===== src/rtl/run_controller.sv =====
// run_controller: sequences the datapath through start/run/halt and streams the end-of-run register dump
module run_controller #(
  parameter int XLEN       = 64,
  parameter int NREGS      = 32,
  parameter int CNT_W      = 32,
  parameter int MAX_CYCLES = 0
) (
  input  logic             clk,
  input  logic             reset,
  input  logic             start,
  input  logic [31:0]      instruction_word,
  input  logic [XLEN-1:0]  pc_current,
  output logic             core_en,
  output logic             core_reset,
  output logic [4:0]       dbg_rd_addr,
  input  logic [XLEN-1:0]  dbg_rd_data,
  output logic             dump_valid,
  input  logic             dump_ready,
  output logic [XLEN-1:0]  dump_data,
  output logic             dump_last,
  output logic [CNT_W-1:0] cycle_count,
  output logic [XLEN-1:0]  halt_pc,
  output logic             busy,
  output logic             timeout
);
  localparam int KW = $clog2(NREGS + 1);
  typedef enum logic [2:0] {IDLE, PRIME, RUN, DUMP, DONE} state_t;
  state_t            state_q;
  logic              en_q, crst_q, valid_q, last_q, tmo_q;
  logic [KW-1:0]     idx_q;
  logic [XLEN-1:0]   data_q, hpc_q;
  logic [CNT_W-1:0]  cnt_q, cnt_d;
  logic              halt, wdog, load, fin;
  assign core_en     = en_q;
  assign core_reset  = crst_q;
  assign dbg_rd_addr = 5'(idx_q);
  assign dump_valid  = valid_q;
  assign dump_data   = data_q;
  assign dump_last   = last_q;
  assign cycle_count = cnt_q;
  assign halt_pc     = hpc_q;
  assign timeout     = tmo_q;
  assign busy        = state_q != IDLE && state_q != DONE;
  // saturating count, halt/watchdog detection and dump beat load/finish conditions
  always_comb begin
    cnt_d = &cnt_q ? cnt_q : cnt_q + CNT_W'(1);
    halt  = instruction_word == 32'h0;
    wdog  = MAX_CYCLES != 0 && cnt_d == CNT_W'(MAX_CYCLES);
    load  = state_q == DUMP && (!valid_q || (dump_ready && !last_q));
    fin   = valid_q && dump_ready && last_q;
  end
  // run sequencer; idx_q addresses the register whose data is loaded into the next beat
  always_ff @(posedge clk) begin
    if (reset) begin
      state_q <= IDLE;
      en_q    <= 1'b0;
      crst_q  <= 1'b1;
      idx_q   <= '0;
      valid_q <= 1'b0;
      data_q  <= '0;
      last_q  <= 1'b0;
      cnt_q   <= '0;
      hpc_q   <= '0;
      tmo_q   <= 1'b0;
    end else begin
      case (state_q)
        IDLE, DONE: if (start) begin
          state_q <= PRIME;
          crst_q  <= 1'b1;
          cnt_q   <= '0;
          tmo_q   <= 1'b0;
        end
        PRIME: begin
          state_q <= RUN;
          crst_q  <= 1'b0;
          en_q    <= 1'b1;
        end
        RUN: begin
          cnt_q <= cnt_d;
          if (halt || wdog) begin
            state_q <= DUMP;
            en_q    <= 1'b0;
            hpc_q   <= pc_current;
            tmo_q   <= !halt;
            idx_q   <= '0;
          end
        end
        DUMP: if (load) begin
          valid_q <= 1'b1;
          last_q  <= idx_q == KW'(NREGS);
          data_q  <= idx_q == KW'(NREGS) ? XLEN'(cnt_q) : dbg_rd_data;
          if (idx_q != KW'(NREGS)) idx_q <= idx_q + KW'(1);
        end else if (fin) begin
          valid_q <= 1'b0;
          state_q <= DONE;
        end
        default: state_q <= IDLE;
      endcase
    end
  end
endmodule


===== config.mk =====
export PLATFORM = asap7
export DESIGN_NAME = run_controller
export DESIGN_NICKNAME = d
export VERILOG_FILES = /design/src/rtl/run_controller.sv
export SDC_FILE = /design/constraint.sdc
export NUM_CORES = 1
export LEC_CHECK = 0
export BUFFER_PORTS_ARGS = -buffer_cell BUFx2_ASAP7_75t_R
export CAP_MARGIN = 20
export CORE_AREA = 1 1 13.4 22.8
export CORNER = TC
export DETAILED_ROUTE_END_ITERATION = 10
export DIE_AREA = 0 0 14.4 23.8
export MAX_ROUTING_LAYER = M5
export PLACE_DENSITY = 0.73
export RECOVER_POWER = 25
export SLEW_MARGIN = 5
export SYNTH_ARGS = -nofsm -noshare
export SYNTH_HDL_FRONTEND = slang
export SYNTH_SLANG_ARGS = --single-unit

===== constraint.sdc =====
# times in ps, capacitances in fF
create_clock -name clk -period 565 [get_ports clk]
set_clock_uncertainty 20 [all_clocks]
set_input_delay 113 -clock clk [delete_from_list [all_inputs] [get_ports clk]]
set_output_delay 113 -clock clk [all_outputs]
set_load 2 [all_outputs]

# Yosys cells after proc, flatten, opt, wreduce, memory -nomap -nowiden
# Cells that the tools add are included.
[totals] reg_bits=174 input_bits=164 output_inout_bits=171
[classes] addsub=2 eq_ne=14 mux=22 reduce_logical=28
[op_table] cell="$mux W32" count=2
[op_table] cell="$mux W64" count=1
[op_table] cell="$pmux W32 S2" count=1
[op_table] cell="$add A32 B1 Y32 const B" count=1
[op_table] cell="$logic_not A32 Y1" count=1
[op_table] cell="$reduce_and A32 Y1" count=1
[op_table] cell="$mux W6" count=3
[op_table] cell="$mux W3" count=4
[op_table] cell="$ne A2 B2 Y1 const B" count=6
[op_table] cell="$pmux W3 S4" count=1
[op_table] cell="$pmux W6 S2" count=1
[op_table] cell="$reduce_and A2 Y1" count=5
[op_table] cell="$reduce_bool A2 Y1" count=5
[op_table] cell="$reduce_and A4 Y1" count=2
[op_table] cell="$add A6 B1 Y6 const B" count=1
[op_table] cell="$eq A3 B2 Y1 const B" count=2
[op_table] cell="$eq A6 B6 Y1 const B" count=1
[op_table] cell="$mux W1" count=6
[op_table] cell="$ne A6 B6 Y1 const B" count=1
[op_table] cell="$pmux W1 S2" count=3
[op_table] cell="$reduce_and A3 Y1" count=2
[op_table] cell="$logic_and A1 B1 Y1" count=5
[op_table] cell="$eq A3 B1 Y1 const B" count=1
[op_table] cell="$eq A3 B3 Y1 const B" count=1
[op_table] cell="other kinds (7)" count=9

# Longest topological paths before layout
# Gate-level depths: netlist of the first run.
[logic_depth] ltp_word=6 depth_mapped=8 mapped_depth_nobuf=6

# Worst setup path before layout of the first run
# OpenSTA, ideal clock, no wires.
[synth_timing] kind="in2reg" from="input instruction_word[13]" to="register hpc_q[13], in the netlist halt_pc[13]" setup_ps=20.1 t_arrival_ps=367.6 required_time_ps=524.9 slack_ps=157.3 cell_stages=7 n_path_buf=2 path_cell_list="OR4x1 OR5x1 OR5x1 INVx1 BUFx2 BUFx2 OA211x2"
[synth_between] elab_chain_len=2
[synth_lines] item="start: declaration" line_no="11" rtl="input logic [31:0] instruction_word,"
[synth_lines] item="$logic_not A32 Y1" line_no="47" rtl="halt = instruction_word == 32'h0;"
[synth_lines] item="$reduce_and A2 Y1 (no source line)"
[synth_lines] item="end signal: assignment" line_no="83" rtl="hpc_q <= pc_current;"
[synth_lines] item="end: declaration" line_no="31" rtl="logic [XLEN-1:0] data_q, hpc_q;"
# No other way between the ends.
# A chain may end at the register's enable or synchronous reset.

# Final worst setup path of the first run
[layout_timing] from="register cnt_q[2], in the netlist cycle_count[2]" to="register cnt_q[21], in the netlist cycle_count[21]"
[layout_between] elab_chain_len=3 elab_cells_between_ends=6
[layout_lines] item="start: declaration" line_no="32" rtl="logic [CNT_W-1:0] cnt_q, cnt_d;"
[layout_lines] item="start signal: assignment" line_no="79" rtl="cnt_q <= cnt_d;"
[layout_lines] item="$add A32 B1 Y32 or $reduce_and A32 Y1 (tied branches)" line_no="46" rtl="cnt_d = &cnt_q ? cnt_q : cnt_q + CNT_W'(1);"
[layout_lines] item="$mux W32 or $ne A2 B2 Y1 (tied branches)"
[layout_lines] item="$pmux W32 S2 or $reduce_and A3 Y1 (tied branches)"
# Several ways; a longest one is shown, not always the timed one. The select of a mux whose other input is x is not followed.

==> metrics.cfg, run 1 <==
[status]
status = finished, final reports clean

[yosys]
synth_cell_types = 33
yosysMostFrequentCell = INVx1
synth_top_area_cell = DFFHQNx1
yosysTopAreaCellShare = 0.4278
ys_ff_latch = 174
synth.avg_cell_area_um2 = 0.1271
yosysSeqAreaShare = 0.4278
netlist_top_cells_area = DFFHQNx1 (43%), OA211x2 (10%), INVx1 (6.7%)
syn_nets = 1097
synth_common_cells = INVx1 (181), DFFHQNx1 (174), OA211x2 (102)
syn_inst = 933
synth_area_um2 = 118.6
async_reset_ff_frac = 0
yosys_most_used_dff = DFFHQNx1
yosys_warnings = 1

[run]
maxCapViolCount = 0

[clocking]
cts_tree = built
cts_setup_buffers = 0
clock_path_buffers = 2
hold_buffers = 0
path_clk_slew_ps = 14
cts.repair.resized = 0
clk_latency_ps = 82
clock_sinks = 174
root_buffer = BUFx8
h-tree-depth = 4
numCtsBuffers = 17

[finish]
seqCellArea_um2 = 50.74
drive_gt1_frac = 0.4984
antenna_cells = 0
fillers = 1398
nets = 1391
area_delta_synth_final_pct = 26.88
multi_input_area_um2 = 54.73
fin_area_um2 = 150.5
final_util = 0.5634

[global_route]
grt_start_max_net_pins = 75
track_usage = 0.1395
grt_pass1_vias = 8774
grt-ovfl-total = 0
grt_pass1_wl_um = 4664

[timing]
setup_violations = 0
slew_headroom = 0.1446
fin_crit_ps = 441.9
rsz0062_at_grt = false
tightest_slew_ps = 273.7
whs_ps = 32.05
fmax_ghz = 2.263
hold_viol = 0
maxSlewViolCount = 0
setup_tns_ps = 0
finalCritPeriodShare = 0.7820

[route]
routedWlPerCell_um = 2.188
drtPass1Iterations = 4
drt_iter0_markers = 271
dr_wl_m4_um = 303
finalWirelength_um = 3054
vias_per_cell = 6.712
ant_nets = 0
highest_layer = M5
num_vias = 9370
drt-m2-wl_um = 1137
routed-wl-m3_um = 1424
drc = 0

[floorplan]
dieArea_um2 = 342.7
die_w_um = 14.40
start_util = 0.4440
dieHeight_um = 23.80
top_level_ports = 335
core_area_um2 = 267.1
rows = 80

[place]
place_congestion = 0.6070
dpl.hpwl_um = 2253
placed_area_um2 = 143.6
port_buffers = 334

[critical_path]
critPathBufInv = 1
slowest_delay_ps = 76
cp.arrival_ps = 487
required_ps = 611
crit_top_cell = OA21x2
crit_type = reg -> reg
path_cells = OR5x1, OR3x1, OR3x2, OAI21x1, BUFx6f, OA21x2, OA21x2
crit_family = simple AND/OR/NAND/NOR gates
cp-start-kind = register
cp-end-kind = register
critPathMaxFanout = 18
slowest_stage = OR5x1

[power]
ir_drop_mv = 2.925
power_density_mw_per_mm2 = 5898
power_uw = 887.6
leakage_nw = 150.0

[hold_path]
hp-class = reg -> reg

## report_power, final
| group | leakage (nW) | internal (mW) | switching [mW] |
|---|---|---|---|
| Clock | 10.6 | 0.246 | 0.148 |
| Sequential | 38.2 | 0.383 | 0.00648 |
| Combinational | 101 | 0.0495 | 0.0541 |
| Total | 150 | 0.678 | 0.209 |
## kinds of logic after synthesis
family	count (synthesis)	synth area share
AND/OR/NAND/NOR	254	0.1959
AO/OA/AOI/OAI	253	0.2642
flip-flops	174	0.4278
buffers and inverters	251	0.1108
XOR/XNOR	1	0.001352
## path summary, 6_finish.rpt
path	cells past startpoint	slack, ps	from	end
min reg2reg	1	32	timeout$_SDFFE_PP0P_	timeout$_SDFFE_PP0P_
max	7	123	cycle_count[2]$_SDFFE_PP0P_	cycle_count[21]$_SDFFE_PP0P_
max reg2reg	7	123	cycle_count[2]$_SDFFE_PP0P_	cycle_count[21]$_SDFFE_PP0P_
min	1	32	timeout$_SDFFE_PP0P_	timeout$_SDFFE_PP0P_
## layer usage
layer  vias to the layer above  GRT usage
M1                        3714          -
M2                        4885     0.2299
M3                         606     0.2110
M4                         165    0.04053
M5                           0    0.04335
M6                           0          -
M7                           -          -
## placed cells by master, fill, tap and decap left out, drive strengths merged, types with 3 or more instances in the layout
cell    netlist  routed
AND3         10      10
OR4          27      27
OR3          21      21
AOI21        12      12
AND2         38      38
AO21         29      29
BUF          70     370
DFFHQN      174     174
OR2          72      72
AOI211       38      38
INV         181     184
NAND2        54      54
AND4          4       4
AO22         33      33
OAI21         6       6
NOR2         14      14
AO32          3       3
OA211       102     102
OA21         24      24
OR5           9       9
## sequential cells by signal, summed over array words and instances, names as in the netlist
register     flops
state_q          3
timeout          1
core_reset       1
halt_pc         64
cycle_count     32
idx_q            6
dump_last        1
core_en          1
dump_valid       1
dump_data       64
## area by class of cell
class,instances,share of cell area
sequential,174,0.3371
inverter,181,0.05270
tap,160,0.03100
timing repair buffer,345,0.1697
clock inverter,3,0.001841
clock buffer,25,0.04389
multi-input combinational,508,0.3637
## per-stage QoR
| step | instances | setup WS (ps) |
|---|---|---|
| 6_report | 1396 | 123.1 |
| 5_1_grt | 1396 | 113.0 |
| 4_1_cts | 1396 | 126.3 |
| 3_5_place_dp | 1368 | 96.87 |
| 3_3_place_gp | 1368 | 94.36 |
| 2_1_floorplan | 933 | 157.3 |
## worst reg2reg max path: cells and delay by family (launching register included)
| family | cells | stage delay, ps |
|---|---|---|
| AOI/OAI and AO/OA | 3 | 120 |
| buffers and inverters | 1 | 46 |
| DFF | 1 | 69 |
| and+or+nand+nor | 3 | 170 |
(Power assumes the default switching activity.)
==> inputs of run 2 (changes only) <==
==> constraint.sdc (replaced) <==
# times in ps, capacitances in fF
create_clock -name clk -period 430 [get_ports clk]
set_clock_uncertainty 20 [all_clocks]
set_input_delay 86 -clock clk [delete_from_list [all_inputs] [get_ports clk]]
set_output_delay 86 -clock clk [all_outputs]
set_load 2 [all_outputs]
==> run 2 against run 1 <==
Against the previous run: the flow now finishes with violations (max-slew violations); setup slack got worse by 79 ps; register-to-register slack got worse by 79 ps; critical path depth did not move; global-route usage rose by 0.17 points.
==> metrics.cfg, run 2 (synthesis gave the netlist of run 1 again) <==
[clocking]
path_clk_slew_ps = 15
clock_path_buffers = 2
root_buffer = BUFx8
cts.repair.resized = 0
clock_sinks = 174
cts_tree = built
hold_buffers = 0
h-tree-depth = 4
numCtsBuffers = 17
clk_latency_ps = 80
cts_setup_buffers = 0

[critical_path]
cp.arrival_ps = 431
crit_start = cycle_count[14]$_SDFFE_PP0P_
worst-r2r-setup-slack_ps = 44
crit_type = reg -> reg
slowest_stage = DFFHQNx1
slowest_delay_ps = 72
cp-end-kind = register
critPathBufInv = 1
cp-start-kind = register
path_cells = OR4x1, OR4x1, OR3x2, OAI21x1, BUFx3, OA21x2, OA21x2
critPathMaxFanout = 19
required_ps = 475
reg2reg_from = cycle_count[14]$_SDFFE_PP0P_
crit_family = simple AND/OR/NAND/NOR gates

[power]
power_density_mw_per_mm2 = 8100
leakage_nw = 153.7
ir_drop_mv = 3.614

[finish]
fillers = 1424
nets = 1400
drive_gt1_frac = 0.5044
final_util = 0.5718
layout_commonest_cell = BUFx2
fin_area_um2 = 152.7
final_cell_mix = BUFx2 (337), INVx1 (179), DFFHQNx1 (174)
area_delta_synth_final_pct = 28.78
antenna_cells = 0

[timing]
setup_violations = 0
fin_crit_ps = 385.6
fmax_ghz = 2.593
maxSlewViolCount = 61
finalCritPeriodShare = 0.8968
rsz0062_at_grt = false
slew_headroom = -0.06992
setup_tns_ps = 0
hold_viol = 0
tightest_slew_ps = 342.4

[floorplan]
top_level_ports = 335
dieArea_um2 = 342.7
rows = 80
start_util = 0.4440
core_area_um2 = 267.1
dieHeight_um = 23.80
die_w_um = 14.40

[status]
violations = max-slew violations
status = complete, but fails checks

[global_route]
track_usage = 0.1412
grt_start_max_net_pins = 74
grt_pass1_wl_um = 4696
grt-ovfl-total = 0
grt_pass1_vias = 8874

[route]
ant_nets = 0
drt_iter0_markers = 269
routedWlPerCell_um = 2.201
num_vias = 9392
drtPass1Iterations = 3
drc = 0
finalWirelength_um = 3101
vias_per_cell = 6.666

[place]
port_buffers = 334
placed_area_um2 = 144.5
dpl.hpwl_um = 2284
place_congestion = 0.6287

[run]
maxCapViolCount = 0

[hold_path]
hp-class = in -> reg
hp-start = dbg_rd_data[54]

## run 2: cell count changes in the layout (fill, tap and decap cells not counted), sizes merged
| cell | previous run | this run |
|---|---|---|
| INV | 184 | 187 |
| CKINVDC | 0 | 1 |
| BUF | 370 | 379 |
## run 2: area by class of cell
cell class	instances	area, um2	share of cell area
clock inverter	7	0.8602	0.005632
timing repair buffer	354	26.36	0.1726
multi-input combinational	508	54.73	0.3583
tap	160	4.666	0.03055
inverter	181	7.961	0.05212
sequential	174	50.74	0.3322
clock buffer	25	7.421	0.04859
## run 2: through the flow
step	setup WS (ps)	total power, mW	instances	hold slack, ps
6_report	44.36	1.237	1409	22.48
5_1_grt	34.90	1.264	1409	18.91
4_1_cts	45.26	1.245	1409	20.64
3_5_place_dp	22.21	0.6628	1377	32.30
3_3_place_gp	22.18	0.6623	1377	31.69
2_1_floorplan	49.32	0.6155	933	29.87
## run 2: final timing paths
path,end,cells past startpoint
worst max register to register,cycle_count[21]$_SDFFE_PP0P_,7
worst min register to register,timeout$_SDFFE_PP0P_,1
worst min-delay path,dump_data[54]$_SDFFE_PP0P_,3
worst max-delay path,cycle_count[21]$_SDFFE_PP0P_,7
## run 2: tightest hold or removal path, delay by kind of cell
kind | cells | cell delay (ps)
AO/OA/AOI/OAI | 1 | 17
buffers and inverters | 1 | 15
AND/OR/NAND/NOR | 1 | 18
## run 2: metal layers
layer  track usage  part of all wire  wire length, um
M6               -                 0                0
M5         0.04715             0.065              201
M7               -                 0                0
M3          0.2150              0.47             1447
M2          0.2284              0.36             1125
M4         0.04076              0.11              326
## run 2: report_power, final
group          switching (mW)  leakage, nW  internal [mW]
Sequential            0.00733         38.2          0.502
Clock                   0.212         12.5          0.376
Combinational          0.0730          103         0.0658
==> inputs of run 3 (changes only) <==
--- a/config.mk
+++ b/config.mk
@@ -5,15 +5,19 @@
 export SDC_FILE = /design/constraint.sdc
 export NUM_CORES = 1
 export LEC_CHECK = 0
+export ABC_AREA = 1
 export BUFFER_PORTS_ARGS = -buffer_cell BUFx2_ASAP7_75t_R
 export CAP_MARGIN = 20
-export CORE_AREA = 1 1 13.4 22.8
+export CELL_PAD_IN_SITES_DETAIL_PLACEMENT = 1
+export CELL_PAD_IN_SITES_GLOBAL_PLACEMENT = 1
+export CORE_AREA = 1 1 15 25.7
 export CORNER = TC
 export DETAILED_ROUTE_END_ITERATION = 10
-export DIE_AREA = 0 0 14.4 23.8
+export DIE_AREA = 0 0 16 26.7
 export MAX_ROUTING_LAYER = M5
-export PLACE_DENSITY = 0.73
+export PLACE_DENSITY_LB_ADDON = 0.1
 export RECOVER_POWER = 25
+export REMOVE_ABC_BUFFERS = 1
 export SLEW_MARGIN = 5
 export SYNTH_ARGS = -nofsm -noshare
 export SYNTH_HDL_FRONTEND = slang
==> run 3 against run 2 <==
Against the previous run: wire length is 11% higher; the flow now finishes without violations; clock-buffer cell count decreased by 4; synthesized area increased by 14%; highest routed layer unchanged; critical path type unchanged; largest power group unchanged.
==> metrics.cfg, run 3 <==
[clocking]
clock_sinks = 174
root_buffer = BUFx8
cts.repair.resized = 0
clock_path_buffers = 2
clk_latency_ps = 81
hold_buffers = 0
cts_setup_buffers = 0
numCtsBuffers = 17
path_clk_slew_ps = 17
h-tree-depth = 4
cts_tree = built

[hold_path]
hp-start = dbg_rd_data[26]
hold_depth = 3
hp-class = in -> reg

[route]
drt_iter0_markers = 144
vias_per_cell = 6.237
finalWirelength_um = 3455
dr_wl_m4_um = 313
drt-m2-wl_um = 1339
routedWlPerCell_um = 2.185
routed-wl-m3_um = 1651
num_vias = 9860
drc = 0
highest_layer = M5
drtPass1Iterations = 4
ant_nets = 0

[power]
power_mw = 1.429
leakage_nw = 159.2
power_density_mw_per_mm2 = 8374
ir_drop_mv = 3.505

[floorplan]
dieHeight_um = 26.70
rows = 91
die_w_um = 16
top_level_ports = 335
start_util = 0.3944
core_area_um2 = 342.3
dieArea_um2 = 427.2

[yosys]
yosysSeqAreaShare = 0.3758
yosysMostFrequentCell = INVx1
ys_ff_latch = 174
synth_area_um2 = 135.0
synth.avg_cell_area_um2 = 0.1248
yosys_warnings = 1
async_reset_ff_frac = 0
yosysTopAreaCellShare = 0.3758
synth_top_area_cell = DFFHQNx1
netlist_top_cells_area = DFFHQNx1 (38%), AOI21x1 (13%), NAND2x1 (7.4%)
yosys_most_used_dff = DFFHQNx1
syn_inst = 1082
synth_common_cells = INVx1 (194), DFFHQNx1 (174), AOI21x1 (148)
synth_cell_types = 30

[timing]
finalCritPeriodShare = 0.9089
layout_setup_ws_ps = 39.15
fmax_ghz = 2.559
hold_viol = 0
tightest_slew_ps = 187.5
setup_violations = 0
maxSlewViolCount = 0
rsz0062_at_grt = false
fin_crit_ps = 390.8
slew_headroom = 0.4141

[finish]
drive_gt1_frac = 0.3352
area_delta_synth_final_pct = 26.36
nets = 1550
final_cell_mix = BUFx2 (334), INVx1 (193), DFFHQNx1 (174)
layout_commonest_cell = BUFx2
fin_area_um2 = 170.6
fillers = 2380
antenna_cells = 0

[place]
post-place-ws_ps = 58.83
place_congestion = 0.5979
placed_area_um2 = 161.5
port_buffers = 334
dpl.hpwl_um = 2742

[critical_path]
cp.arrival_ps = 439
cp-end-kind = register
required_ps = 478
cp-start-kind = register
worst-r2r-setup-slack_ps = 39
crit_type = reg -> reg
critPathMaxFanout = 16
crit_start = state_q[1]$_SDFFE_PP0P_
r2r_cells = 8
reg2reg_from = state_q[1]$_SDFFE_PP0P_

[run]
maxCapViolCount = 0

[global_route]
grt_start_max_net_pins = 100
grt-ovfl-total = 0
track_usage = 0.1289
grt_pass1_wl_um = 5307
grt_pass1_vias = 9845

[status]
status = finished, final reports clean

==> run 3: changes by cell type after synthesis, moves of 19 or more <==
cell      before  now
OA211x2      102    0
OR2x2         72    0
OR4x1         27    3
AO21x1        28    9
AOI211x1      38    2
NAND2x1       54  114
AOI21x1       12  148
OAI21x1        6   85
AOI22x1        1   30
NOR2x1        14   87
==> run 3: area by class of cell <==
class / instances / area (um2) / share of cell area
clock inverter: 11 / 2.260 / 0.01325
inverter: 196 / 8.661 / 0.05076
sequential: 174 / 50.74 / 0.2974
timing repair buffer: 360 / 27.86 / 0.1633
tap: 182 / 5.307 / 0.03111
clock buffer: 21 / 6.459 / 0.03786
multi-input combinational: 637 / 69.31 / 0.4063
==> run 3: critical path, stage by stage, from the launching register on <==
cell      delay, ps
DFFHQNx1         63
INVx1            21
NAND2x1          16
OR4x1            43
NOR2x1           75
BUFx3            58
AOI21x1          37
NAND2x1          26
AOI21x1          13
==> run 3: through the flow <==
| step | TNS (ps) | instances | util | hold slack [ps] |
|---|---|---|---|---|
| 2_1_floorplan | -62419 | 1007 | - | 31.55 |
| 3_3_place_gp | 0 | 1548 | 0.4718 | 32.46 |
| 3_5_place_dp | 0 | 1548 | 0.4718 | 33.08 |
| 4_1_cts | 0 | 1580 | 0.4973 | 1.968 |
| 5_1_grt | 0 | 1581 | 0.4984 | 1.211 |
| 6_report | 0 | 1581 | 0.4984 | 5.378 |
==> run 3: cell families after synthesis <==
family | synth area share
AND/OR/NAND/NOR | 0.2136
flip-flops | 0.3758
XOR/XNOR | 0.02138
buffers and inverters | 0.1104
AO/OA/AOI/OAI | 0.2788
==> run 3: power by group <==
part           switching, mW  internal [mW]  leakage [nW]  total [mW]
logic                  0.198          0.116           109       0.314
registers             0.0136          0.531          38.1       0.544
clock network          0.231          0.339          11.9       0.570
==> run 3: per-layer routing <==
| layer | vias to the layer above | GRT usage |
|---|---|---|
| M3 | 506 | 0.2019 |
| M2 | 5186 | 0.2089 |
| M5 | 0 | 0.03341 |
| M4 | 136 | 0.03914 |
| M7 | - | - |
| M6 | 0 | - |
| M1 | 4032 | - |
==> run 3: worst paths after layout <==
path                                     end
hold / removal    dump_data[26]$_SDFFE_PP0P_
hold reg to reg     halt_pc[23]$_SDFFE_PP0P_
setup / recovery       idx_q[5]$_SDFFE_PP0P_
setup reg to reg       idx_q[5]$_SDFFE_PP0P_
